File: src/rtl/pipo_shift_engine.sv
// Parallel-in/parallel-out shift engine: loads a word, then performs one
// 1-bit shift/rotate step per clock until the requested distance is covered.
module pipo_shift_engine #(
    parameter int WIDTH = 16
) (
    input  logic                       clk,
    input  logic                       rst_n,
    input  logic [WIDTH-1:0]           data_in,
    input  logic                       load_en,
    input  logic                       start,
    input  logic [2:0]                 shift_mode,
    input  logic [$clog2(WIDTH)-1:0]   shift_amt,
    output logic [WIDTH-1:0]           data_out,
    output logic                       busy,
    output logic                       done,
    output logic                       carry_out,
    output logic                       overflow
);

    localparam int AMT_W = $clog2(WIDTH);

    localparam logic [2:0] MODE_LSL = 3'b000;
    localparam logic [2:0] MODE_LSR = 3'b001;
    localparam logic [2:0] MODE_ASL = 3'b010;
    localparam logic [2:0] MODE_ASR = 3'b011;
    localparam logic [2:0] MODE_ROL = 3'b100;
    localparam logic [2:0] MODE_ROR = 3'b101;

    typedef enum logic [1:0] {
        IDLE  = 2'd0,
        SHIFT = 2'd1,
        DONE  = 2'd2
    } state_t;

    // Handshake: load_en/start are level requests sampled on any rising edge
    // while not busy; load wins over start; requests seen while busy are dropped.

    state_t             state_q, state_d;
    logic [WIDTH-1:0]   data_q, data_d;
    logic               carry_q, carry_d;
    logic               ovf_q, ovf_d;
    logic [AMT_W-1:0]   cnt_q, cnt_d;
    logic [2:0]         mode_q, mode_d;

    logic [WIDTH-1:0]   step_data;
    logic               step_carry;
    logic               step_ovf;

    // One 1-bit step of the captured mode; reserved modes are a no-op.
    always_comb begin
        step_data  = data_q;
        step_carry = carry_q;
        step_ovf   = 1'b0;
        case (mode_q)
            MODE_LSL: begin
                step_data  = {data_q[WIDTH-2:0], 1'b0};
                step_carry = data_q[WIDTH-1];
            end
            MODE_ASL: begin
                step_data  = {data_q[WIDTH-2:0], 1'b0};
                step_carry = data_q[WIDTH-1];
                step_ovf   = data_q[WIDTH-1] ^ data_q[WIDTH-2];
            end
            MODE_LSR: begin
                step_data  = {1'b0, data_q[WIDTH-1:1]};
                step_carry = data_q[0];
            end
            MODE_ASR: begin
                step_data  = {data_q[WIDTH-1], data_q[WIDTH-1:1]};
                step_carry = data_q[0];
            end
            MODE_ROL: begin
                step_data  = {data_q[WIDTH-2:0], data_q[WIDTH-1]};
                step_carry = data_q[WIDTH-1];
            end
            MODE_ROR: begin
                step_data  = {data_q[0], data_q[WIDTH-1:1]};
                step_carry = data_q[0];
            end
            default: begin
                step_data  = data_q;
                step_carry = carry_q;
                step_ovf   = 1'b0;
            end
        endcase
    end

    always_comb begin
        state_d = state_q;
        data_d  = data_q;
        carry_d = carry_q;
        ovf_d   = ovf_q;
        cnt_d   = cnt_q;
        mode_d  = mode_q;
        case (state_q)
            IDLE, DONE: begin
                state_d = IDLE;
                if (load_en) begin
                    data_d  = data_in;
                    carry_d = 1'b0;
                    ovf_d   = 1'b0;
                end else if (start) begin
                    mode_d  = shift_mode;
                    cnt_d   = shift_amt;
                    carry_d = 1'b0;
                    ovf_d   = 1'b0;
                    state_d = (shift_amt != '0) ? SHIFT : DONE;
                end
            end
            SHIFT: begin
                data_d  = step_data;
                carry_d = step_carry;
                ovf_d   = ovf_q | step_ovf;
                cnt_d   = cnt_q - AMT_W'(1);
                if (cnt_q == AMT_W'(1)) begin
                    state_d = DONE;
                end
            end
            default: state_d = IDLE;
        endcase
    end

    always_ff @(posedge clk or negedge rst_n) begin
        if (!rst_n) begin
            state_q <= IDLE;
            data_q  <= '0;
            carry_q <= 1'b0;
            ovf_q   <= 1'b0;
            cnt_q   <= '0;
            mode_q  <= '0;
        end else begin
            state_q <= state_d;
            data_q  <= data_d;
            carry_q <= carry_d;
            ovf_q   <= ovf_d;
            cnt_q   <= cnt_d;
            mode_q  <= mode_d;
        end
    end

    assign data_out  = data_q;
    assign busy      = (state_q == SHIFT);
    assign done      = (state_q == DONE);
    assign carry_out = carry_q;
    assign overflow  = ovf_q;

endmodule

File: config.mk
export PLATFORM = asap7
export DESIGN_NAME = pipo_shift_engine
export DESIGN_NICKNAME = d
export VERILOG_FILES = /design/src/rtl/pipo_shift_engine.sv
export SDC_FILE = /design/constraint.sdc
export NUM_CORES = 1
export LEC_CHECK = 0
export BUFFER_PORTS_ARGS = -buffer_cell BUFx2_ASAP7_75t_R
export CAP_MARGIN = 20
export CORE_ASPECT_RATIO = 0.8
export CORE_MARGIN = 0.75
export CORE_UTILIZATION = 50
export CORNER = BC
export CTS_BUF_LIST = BUFx8_ASAP7_75t_R
export DETAILED_ROUTE_END_ITERATION = 12
export PLACE_DENSITY = 0.87
export REMOVE_ABC_BUFFERS = 1
export SYNTH_ARGS = -nofsm -noshare
export SYNTH_HDL_FRONTEND = slang
export SYNTH_SLANG_ARGS = --single-unit
File: constraint.sdc
# times in ps, capacitances in fF
create_clock -name clk -period 155 [get_ports clk]
set_input_delay 23.25 -clock clk [delete_from_list [all_inputs] [get_ports clk]]
set_output_delay 23.25 -clock clk [all_outputs]
set_load 1 [all_outputs]
Yosys cells after proc, flatten, opt, wreduce, memory -nomap -nowiden
Index checks and enable logic that the tools add are counted.
W data, S select, Z words.
Operators by class
  $add $sub $neg: 1
  equality and inequality tests: 17
  multiplexer cells: 17
  bitwise logic cells: 3
  reductions and logical operators: 14
Operator list (count)
  $pmux W16 S5: 1
  $pmux W16 S2: 1
  $mux W16: 1
  $reduce_and A3 Y1: 4
  $mux W2: 4
  $mux W4: 2
  $ne A2 B2 Y1 const B: 4
  $pmux W4 S2: 1
  $eq A3 B2 Y1 const B: 2
  $eq A3 B3 Y1 const B: 2
  $ne A3 B3 Y1 const B: 2
  $ne A6 B2 Y1 const B: 1
  $pmux W1 S2: 3
  $reduce_or A3 Y1: 2
  $ne A5 B2 Y1 const B: 1
  $eq A4 B1 Y1 const B: 1
  $pmux W2 S2: 1
  $reduce_and A4 Y1: 1
  $reduce_bool A4 Y1: 1
  $reduce_or A2 Y1: 2
  $sub A4 B1 Y4 const B: 1
  $eq A3 B1 Y1 const B: 1
  $logic_not A3 Y1: 1
  $mux W1: 3
  9 further kinds: 9
Word-level totals
  register bits: 27
  input port bits: 27
  output and inout port bits: 20
  logic and storage cells: 59

Logic depth before layout (Yosys ltp)
Gate-level depths: netlist of run 1.
  depth after elaboration: 5
  gate-level depth with buffers: 7
  depth with buffers taken out: 4

Worst setup path after synthesis of run 1
No wires, ideal clock.
  path kind: reg2reg
  from: reg state_q[1]
  to: reg data_q[14], in the netlist data_out[14]
  library setup time: 14.7 ps
  arrival time: 159.5 ps
  required time: 140.3 ps
  path slack: -19.2 ps
  cell stages (with the launch flop): 7
  buffers on the path: 2
  clock period less this slack: 174.2 ps
  cells stage by stage: DFFASRHQNx1 INVx2 OR4x1 BUFx3 BUFx6f OAI22x1 OA22x2
On the way
  cells in the longest elaborated chain, start to end: 4
  elaborated cells between the ends (all ways): 9
  classes of those cells: eq/ne (4); mux (1); reduce/logical (4)
Ends and longest elaborated chain
  from (decl): RTL line 38  | state_t state_q, state_d;
  from (signal assigned): RTL line 132  | state_q <= state_d;
  $eq A2 B2 Y1 / $logic_not A2 Y1 (equally long branches): RTL line 95  | case (state_q)
  $reduce_or A2 Y1: RTL line 95
  $ne A2 B2 Y1 (no line) / $reduce_bool A2 Y1 (equally long branches)
  $reduce_and A3 Y1 (no line)
  to (signal assigned): RTL line 133  | data_q <= data_d;
  to (decl): RTL line 39  | logic [WIDTH-1:0] data_q, data_d;
Parallel ways exist; a longest one is shown, timed or not.
A chain may end at the register's enable or synchronous reset.

Worst setup path after layout of run 1
  from: reg state_q[0]
  to: out done
On the way
  cells in the longest elaborated chain, start to end: 1
Ends and longest elaborated chain
  $eq A2 B2 Y1: RTL line 143  | assign done = (state_q == DONE);
  to (decl): RTL line 15  | output logic done,
No other way between the ends.

==> results of run 1 <==
[worst paths after layout]
| kind | cells after the start | end | from |
|---|---|---|---|
| worst max-delay path | 5 | done | state_q[0] |
| worst min-delay path | 1 | data_out[9] | rst_n |
| worst max register to register | 5 | data_out[7] | mode_q[1] |
| worst min register to register | 1 | carry_out | carry_out |
| max in group asynchronous | 1 | cnt_q[2] | rst_n |
| min in group clk | 3 | data_out[0] | data_in[0] |
[worst reg2reg max path, delay by kind of cell, from the launching register on]
kind | cells | stage delay [ps]
buffers and inverters | 1 | 17
DFF | 1 | 57
AOI/OAI and AO/OA | 3 | 54
and+or+nand+nor | 1 | 28
[cells by family after synthesis]
kind of cell / Yosys count / synth area share
compound gates: 68 / 0.351
xor+xnor: 1 / 0.00653
buf+inv: 41 / 0.109
flops: 27 / 0.417
other cells: 1 / 0.00178
simple gates: 30 / 0.115
[registers in the layout (all words and copies together), names as in the netlist]
register and flops:
carry_out 1, cnt_q 4, data_out 16, mode_q 3, overflow 1, state_q 2
[cell usage after synthesis (all sizes together)]
cell type  number  area share
AOI211          2       0.014
XOR2            1      0.0065
AO31            1      0.0095
NOR2            5       0.020
OA211           2      0.0095
AO32            6       0.029
OR4             4       0.017
TIEHI           1      0.0018
AO221           2       0.012
OR2             1      0.0048
NAND2           5       0.018
OAI22          15       0.089
AND2            5       0.018
BUF            12       0.055
OA22           14       0.083
AND3            3       0.011
OR3             5       0.018
OA21           15       0.062
AO21            8       0.029
AND4            2      0.0083
DFFASRHQN      27        0.42
INV            29       0.053
OAI21           3       0.014
[metrics by stage]
step	power [mW]	utilization	hold WS [ps]	setup TNS (ps)
final	2.45	0.753	-0.563	-250
after global routing	2.52	0.753	1.75	-306
after CTS	2.28	0.715	0.0190	-220
after detailed placement	2.06	0.687	38.3	-155
after global placement	2.04	0.687	38.1	-139
after floorplan	1.60	-	6.35	-634
[power by group through the flow]
stage / Sequential [mW] / Clock, mW / Combinational [mW]
after floorplan: 0.651 / 0 / 0.952
after global placement: 0.615 / 0 / 1.42
final: 0.614 / 0.173 / 1.66
after CTS: 0.612 / 0.173 / 1.50
after detailed placement: 0.619 / 0 / 1.44
after global routing: 0.621 / 0.178 / 1.72
[per-layer routing]
layer  GRT usage  vias to the layer above  routed length (microns)
M7             0                        -                        0
M6             0                        0                        0
M5        0.0344                        0                       29
M4        0.0236                       47                       89
M3         0.185                      212                      311
M2         0.221                     1184                      203
M1             -                      795                        -
[final cells by class]
class,count,share of cell area
clock buffer,3,0.0151
sequential,27,0.294
timing repair buffer,91,0.232
tie,27,0.0340
tap,44,0.0369
multi-input combinational,100,0.348
inverter,29,0.0386
clock inverter,1,0.00126
[repair_timing]
action | CTS | global route
hold buffers | 1 | 2
hold endpoints to repair | 1 | 2
setup buffers | 3 | 10
endpoints found under the setup margin | 18 | 24
pin swaps | 2 | 4
resized for setup | 10 | 12
cloned | 0 | 3
==> run_results.csv, run 1 <==
group,metric,value,unit
route,via_per_inst,6.95,
clock_network,cts_buffers,3,
critical_path,timing.critical_path.mode_cell,"BUFx6f",
critical_path,path_class,"reg -> out",
sta,rsz0062_at_grt,"yes",
synthesis,synthesis.area,24.6,sq um
sta,worst_clock_skew,2.61,ps
sta,setup_viol,23,
run,drv_cap,0,
floorplanning,starting_density_of_the_core,0.532,
route,drtIter0Drc,40,
clock_network,clock_tree_from_tritoncts,"built",
place,post_dp_cell_area,31.7,sq um
global_route,grt_start_max_net_pins,28,
synthesis,ys.warnings.count,1,
final_layout,area_used_by_multi_input_combinational_logic,12.1,sq um
sta,setup_ws,-17.3,ps
route,wl_per_cell,1.97,microns
final_layout,area_growth,41.6,%
critical_path,end_kind,"output port",
sta,post-route-period-util,1.11,
place,placed_cells,300,
clock_network,cts_num_sinks,27,
synthesis,synthCells,168,
final_layout,antenna_cells,0,
global_route,vias_in_the_first_global_route,1978,
power,p_per_area,70500,nW/um^2
route,route.vias.total,2238,
floorplanning,io_pins,47,
power,ir_drop_worst_vdd,21.6,mV
sta,period_needed,172,ps
clock_network,htreeDepth,1,
floorplanning,die_h,7.77,microns
synthesis,synth_sequential_area_ratio,0.417,
floorplanning,floorplan.die_area,72.5,sq um
critical_path,r2r_setup_slack,-15,ps
synthesis,syn-mean-instance-area,0.146,sq um
place,numPortBuffers,46,
clock_network,clk_latency,36,ps
power,power.internal,1.50,mW
power,netSwitchingFraction,0.387,
power,static-leakage-power,17.8,nW
floorplanning,die-width,9.33,microns
global_route,grt_usage,0.0949,
place,place.gp.congestion,0.557,
critical_path,critPathArrivalTime,149,ps
sta,hold_slack,-0.563,ps
sta,report.final.hold_viol_count,1,
final_layout,final_nets,306,
final_layout,design_area_final,34.8,sq um
final_layout,final_common_cell,"BUFx2",
critical_path,cp_cell_instances,"BUFx3 -> BUFx6f -> BUFx6f -> AND2x4 -> BUFx6f",
clock_network,clock_tree.root_cell,"BUFx8",
critical_path,critical-path-top-delay-family,"buffers and inverters",
route,route.detailed.drc,0,
clock_network,clk_path_buf_depth,2,
global_route,grt_pass1_wl,880,microns
route,drt-pass1-iter-count,4,
final_layout,ff_latch_area,10.2,sq um
sta,fmax,5800,MHz
route,ant_nets,0,
place,detailedPlace.worstSlack,-12.1,ps
place,hpwl,392,microns
critical_path,worst_path_largest_cell_delay,44,ps
clock_network,clkTransAtPathRegs,15,ps
sta,final_max_slew_viol_count,0,
sta,worst_pin_slew,88.9,ps
floorplanning,core_area,46.2,sq um
outcome,violations,"negative hold slack, negative setup slack",
critical_path,critical_path_required,132,ps
final_layout,fill_cells,211,
critical_path,worst-path-buf-inv,4,
critical_path,worst-path-max-fanout,3,
power,combPwrFrac,0.679,
synthesis,synth_cell_type_count,30,
critical_path,cp-start-kind,"flip-flop",
worst_hold_path,hold_path_class,"in -> async",
power,clock_power_share,0.071,
final_layout,post_layout_nonfiller_instances,322,
power,p_seq_frac,0.251,
floorplanning,num_rows,22,
power,switching_power,0.950,mW
critical_path,crit_path_top_delay_cell,"DFFASRHQNx1",
route,totalWireLength,633,microns
final_layout,most-common-layout-cells,"BUFx2, BUFx3, INVx1, DFFASRHQNx1, TIEHIx1",
outcome,outcome,"finished, violations left",
sta,timing.max_slew.rel_slack,0.722,
global_route,gr-total-overflow,0,
final_layout,drive_above_1_share,0.511,
synthesis,ys_seq_elements,27,
Power figures use the tool's default switching activity.
==> run 2, diff against run 1 <==
--- a/config.mk
+++ b/config.mk
@@ -13,6 +13,7 @@
 export CORNER = BC
 export CTS_BUF_LIST = BUFx8_ASAP7_75t_R
 export DETAILED_ROUTE_END_ITERATION = 12
+export GPL_TIMING_DRIVEN = 0
 export PLACE_DENSITY = 0.87
 export REMOVE_ABC_BUFFERS = 1
 export SYNTH_ARGS = -nofsm -noshare
==> run 2 against run 1 <==
  * The run still ends with negative hold slack, negative setup slack unresolved
  * Clock-buffer cell count unchanged
  * Core utilization shrank 3.5 points
  * Global-route usage increased by 0.28 points
  * Largest cell class unchanged
==> run_results.csv, run 2 (synthesis gave the netlist of run 1 again) <==
group,metric,value,unit
clock_network,clkTransAtPathRegs,15,ps
final_layout,antenna_cells,0,
sta,worst_clock_skew,1.52,ps
clock_network,cts_buffers,3,
sta,post-route-period-util,1.11,
floorplanning,die_h,7.77,microns
outcome,outcome,"finished, violations left",
power,p_per_area,70300,nW/um^2
floorplanning,floorplan.die_area,72.5,sq um
place,numPortBuffers,46,
critical_path,critPathArrivalTime,195,ps
floorplanning,io_pins,47,
sta,setup_viol,23,
final_layout,fill_cells,214,
power,netSwitchingFraction,0.394,
route,via_per_inst,7.04,
sta,worst_pin_slew,88.4,ps
clock_network,clk_path_buf_depth,2,
power,clock_power_share,0.074,
final_layout,drive_above_1_share,0.487,
power,switching_power,0.918,mW
sta,timing.max_slew.rel_slack,0.724,
global_route,grt_usage,0.0977,
power,power.internal,1.41,mW
floorplanning,die-width,9.33,microns
route,route.detailed.drc,0,
global_route,gr-total-overflow,0,
clock_network,clock_tree_from_tritoncts,"built",
sta,final_max_slew_viol_count,0,
run,drv_cap,0,
critical_path,cp-start-kind,"flip-flop",
worst_hold_path,hold_path_class,"in -> async",
sta,fmax,5800,MHz
place,place.gp.congestion,0.568,
sta,setup_ws,-17.4,ps
sta,rsz0062_at_grt,"yes",
floorplanning,num_rows,22,
power,p_seq_frac,0.271,
route,totalWireLength,599,microns
clock_network,htreeDepth,1,
clock_network,clock_tree.root_cell,"BUFx8",
critical_path,critical_path_required,178,ps
sta,hold_slack,-0.993,ps
floorplanning,core_area,46.2,sq um
sta,report.final.hold_viol_count,4,
floorplanning,starting_density_of_the_core,0.532,
outcome,violations,"negative hold slack, negative setup slack",
final_layout,post-route-util,0.717,
clock_network,clk_latency,35,ps
final_layout,largest_register_ffs,16,
final_layout,most-common-layout-cells,"BUFx2, INVx1, DFFASRHQNx1, TIEHIx1, BUFx3",
power,combPwrFrac,0.655,
final_layout,final_common_cell,"BUFx2",
global_route,vias_in_the_first_global_route,1995,
route,drt-pass1-iter-count,3,
route,drtIter0Drc,29,
power,static-leakage-power,16.0,nW
sta,period_needed,172,ps
critical_path,end_kind,"flip-flop",
critical_path,path_class,"reg -> reg",
sta,setup_tns,-244,ps
global_route,grt_start_max_net_pins,28,
clock_network,cts_num_sinks,27,
route,ant_nets,0,
power,ir_drop_worst_vdd,20.9,mV
final_layout,area_growth,35.0,%
place,hpwl,341,microns
global_route,grt_pass1_wl,904,microns
critical_path,worst-path-max-fanout,6,
final_layout,final_nets,291,
route,route.vias.total,2162,
route,wl_per_cell,1.95,microns
## run 2: stage by stage
stage	worst slack, ps	total power [mW]	cell area [sq um]	cells
floorplan	-43.0	1.60	24.3	182
detailed placement	-56.4	1.83	29.0	272
finish	-17.4	2.33	33.1	307
global route	-19.6	2.40	33.1	307
global placement	-55.5	1.82	29.0	272
CTS	-14.4	2.21	32.2	297
## run 2: repair_timing
item / CTS / global route
setup buffers: 18 / 9
endpoints found under the setup margin: 28 / 20
gates resized for setup: 11 / 3
pin swaps: 8 / 12
hold endpoints to repair: 1 / 1
gates cloned: 2 / 0
hold buffers: 1 / 1
## run 2: area by class of cell
class,instances,area [sq um],area share
clock buffer,3,0.525,0.0158
clock inverter,1,0.0437,0.00132
inverter,29,1.31,0.0396
multi-input combinational,101,12.2,0.368
sequential,27,10.2,0.309
tap,44,1.28,0.0387
tie,27,1.18,0.0356
timing repair buffer,75,6.36,0.192
## run 2: power groups by stage
stage	sequential, mW	clock (mW)	combinational (mW)
detailed placement	0.675	0	1.16
global placement	0.672	0	1.15
finish	0.631	0.173	1.53
CTS	0.626	0.172	1.41
global route	0.639	0.179	1.58
floorplan	0.651	0	0.952
## run 2: worst paths after layout
path	cells past startpoint	slack (ps)	to	startpoint
worst max-delay path	6	-17	data_out[1]	mode_q[2]
worst min-delay path	1	-1	data_out[9]	rst_n
worst max register to register	6	-17	data_out[1]	mode_q[2]
worst min register to register	1	39	carry_out	carry_out
max in group asynchronous	1	137	overflow	rst_n
min in group clk	2	1	mode_q[0]	shift_mode[0]
## run 2: critical path, cell delays in order (launching register included)
cell         delay (ps)
DFFASRHQNx1          49
BUFx3                18
NOR2x2                8
OR4x2                35
BUFx6f               18
OAI22x1              11
OA22x2               19
## run 2: layer usage
| metal | up-vias | routed length (microns) | global-route usage |
|---|---|---|---|
| M1 | 767 | - | - |
| M2 | 1139 | 200 | 0.215 |
| M3 | 214 | 292 | 0.200 |
| M4 | 42 | 76 | 0.0298 |
| M5 | 0 | 29 | 0.0313 |
| M6 | 0 | 0 | 0 |
| M7 | - | 0 | 0 |
==> run 3, diff against run 2 <==
==> constraint.sdc (replaced) <==
# times in ps, capacitances in fF
create_clock -name clk -period 140 [get_ports clk]
set_input_delay 21 -clock clk [delete_from_list [all_inputs] [get_ports clk]]
set_output_delay 21 -clock clk [all_outputs]
set_load 1 [all_outputs]
==> run 3 against run 2 <==
  * The flow finishes with violations (negative setup slack)
  * Largest cell class unchanged
  * Die area stayed put
  * Clock power increased by 12%
  * Clock-buffer cell count unchanged
  * Wire length grew 22%
  * Flip-flop and latch count unchanged
  * Non-clock buffer count increased by 17
  * Highest routed layer unchanged
==> run_results.csv, run 3 (synthesis gave the netlist of run 1 again) <==
group,metric,value,unit
outcome,outcome,"finished, violations left",
outcome,violations,"negative setup slack",
final_layout,area_growth,44.2,%
sta,report.final.hold_viol_count,0,
sta,period_needed,172,ps
final_layout,post_layout_nonfiller_instances,326,
global_route,vias_in_the_first_global_route,2047,
sta,worst_pin_slew,87.1,ps
floorplanning,floorplan.die_area,72.5,sq um
sta,timing.max_slew.rel_slack,0.728,
clock_network,clkTransAtPathRegs,16,ps
place,placed_cells,272,
final_layout,antenna_cells,0,
critical_path,critPathArrivalTime,196,ps
final_layout,design_area_final,35.4,sq um
final_layout,area_used_by_multi_input_combinational_logic,12.6,sq um
final_layout,fill_cells,206,
route,ant_nets,0,
route,route.detailed.drc,0,
clock_network,clk_latency,36,ps
route,drtIter0Drc,56,
critical_path,critical_path_required,163,ps
clock_network,clock_tree.root_cell,"BUFx8",
power,power.total,2.82,mW
final_layout,ff_latch_area,10.2,sq um
power,ir_drop_worst_vdd,25.0,mV
final_layout,largest_register_ffs,16,
sta,worst_clock_skew,2.03,ps
floorplanning,die-width,9.33,microns
global_route,grt_pass1_wl,979,microns
global_route,gr-total-overflow,0,
sta,rsz0062_at_grt,"yes",
route,totalWireLength,730,microns
place,detailedPlace.worstSlack,-71.4,ps
final_layout,post-route-util,0.766,
sta,final_max_slew_viol_count,0,
final_layout,drive_above_1_share,0.525,
critical_path,path_class,"reg -> reg",
run,drv_cap,0,
critical_path,end_kind,"flip-flop",
final_layout,final_common_cell,"BUFx2",
sta,setup_ws,-32.4,ps
global_route,grt_usage,0.106,
route,drt-pass1-iter-count,4,
route,via_per_inst,7.41,
floorplanning,core_area,46.2,sq um
place,numPortBuffers,46,
clock_network,cts_num_sinks,27,
power,p_per_area,79500,nW/um^2
route,route.vias.total,2416,
critical_path,cp-start-kind,"flip-flop",
route,wl_per_cell,2.24,microns
floorplanning,io_pins,47,
sta,setup_viol,26,
sta,post-route-period-util,1.23,
final_layout,final_nets,310,
floorplanning,starting_density_of_the_core,0.532,
floorplanning,num_rows,22,
clock_network,clock_tree_from_tritoncts,"built",
clock_network,clk_path_buf_depth,2,
sta,fmax,5800,MHz
power,static-leakage-power,18.1,nW
final_layout,most-common-layout-cells,"BUFx2, BUFx3, INVx1",
floorplanning,die_h,7.77,microns
place,post_dp_cell_area,29.0,sq um
place,place.gp.congestion,0.568,
global_route,grt_start_max_net_pins,28,
critical_path,worst-path-max-fanout,7,
clock_network,htreeDepth,1,
clock_network,cts_buffers,3,
worst_hold_path,hold_path_class,"in -> reg",
place,hpwl,341,microns
-- run 3: per-stage QoR --
step                TNS, ps  hold WS [ps]
finish                 -629          1.98
global route           -658          2.17
CTS                    -446          2.86
detailed placement    -1344          36.0
global placement      -1314          35.9
floorplan             -1020          4.10
-- run 3: routing by layer --
metal  part of all wire  routed length [microns]  track usage  vias up
M2                 0.31                      228        0.241     1273
M1                    -                        -            -      808
M3                 0.49                      359        0.216      276
M4                 0.14                      104       0.0264       59
M7                    0                        0            0        -
M5                0.051                       37       0.0344        0
M6                    0                        0            0        0
-- run 3: layout make-up --
class,count,area share
clock inverter,1,0.00124
multi-input combinational,103,0.355
tap,44,0.0362
inverter,29,0.0371
tie,27,0.0334
timing repair buffer,92,0.233
clock buffer,3,0.0148
sequential,27,0.289
-- run 3: worst max-delay path, stage by stage (launching register included) --
cell and delay [ps]:
DFFASRHQNx1 53, BUFx6f 21, OR4x2 36, BUFx6f 18, OAI22x1 10, OA22x2 18
-- run 3: final timing paths --
kind                               from            to  slack, ps  cells past startpoint
min in group asynchronous         rst_n   data_out[9]          7                      2
max in group asynchronous         rst_n      overflow        113                      2
setup / recovery             state_q[0]  data_out[14]        -32                      5
hold reg to reg               carry_out     carry_out         39                      1
hold / removal             shift_amt[2]      cnt_q[2]          2                      2
setup reg to reg             state_q[0]  data_out[14]        -32                      5
-- run 3: repair_timing --
| action | in CTS | in global routing |
|---|---|---|
| pin swaps | 13 | 18 |
| cloned | 2 | 2 |
| endpoints found under the hold margin | 8 | 0 |
| hold buffers | 5 | 0 |
| setup buffers | 26 | 15 |
| resized for setup | 19 | 9 |
| setup endpoints to repair | 31 | 37 |
-- run 3: power breakdown --
group / switching (mW) / internal (mW) / total, mW
Sequential: 0.146 / 0.521 / 0.667
Clock: 0.0940 / 0.0996 / 0.194
Combinational: 0.871 / 1.08 / 1.95
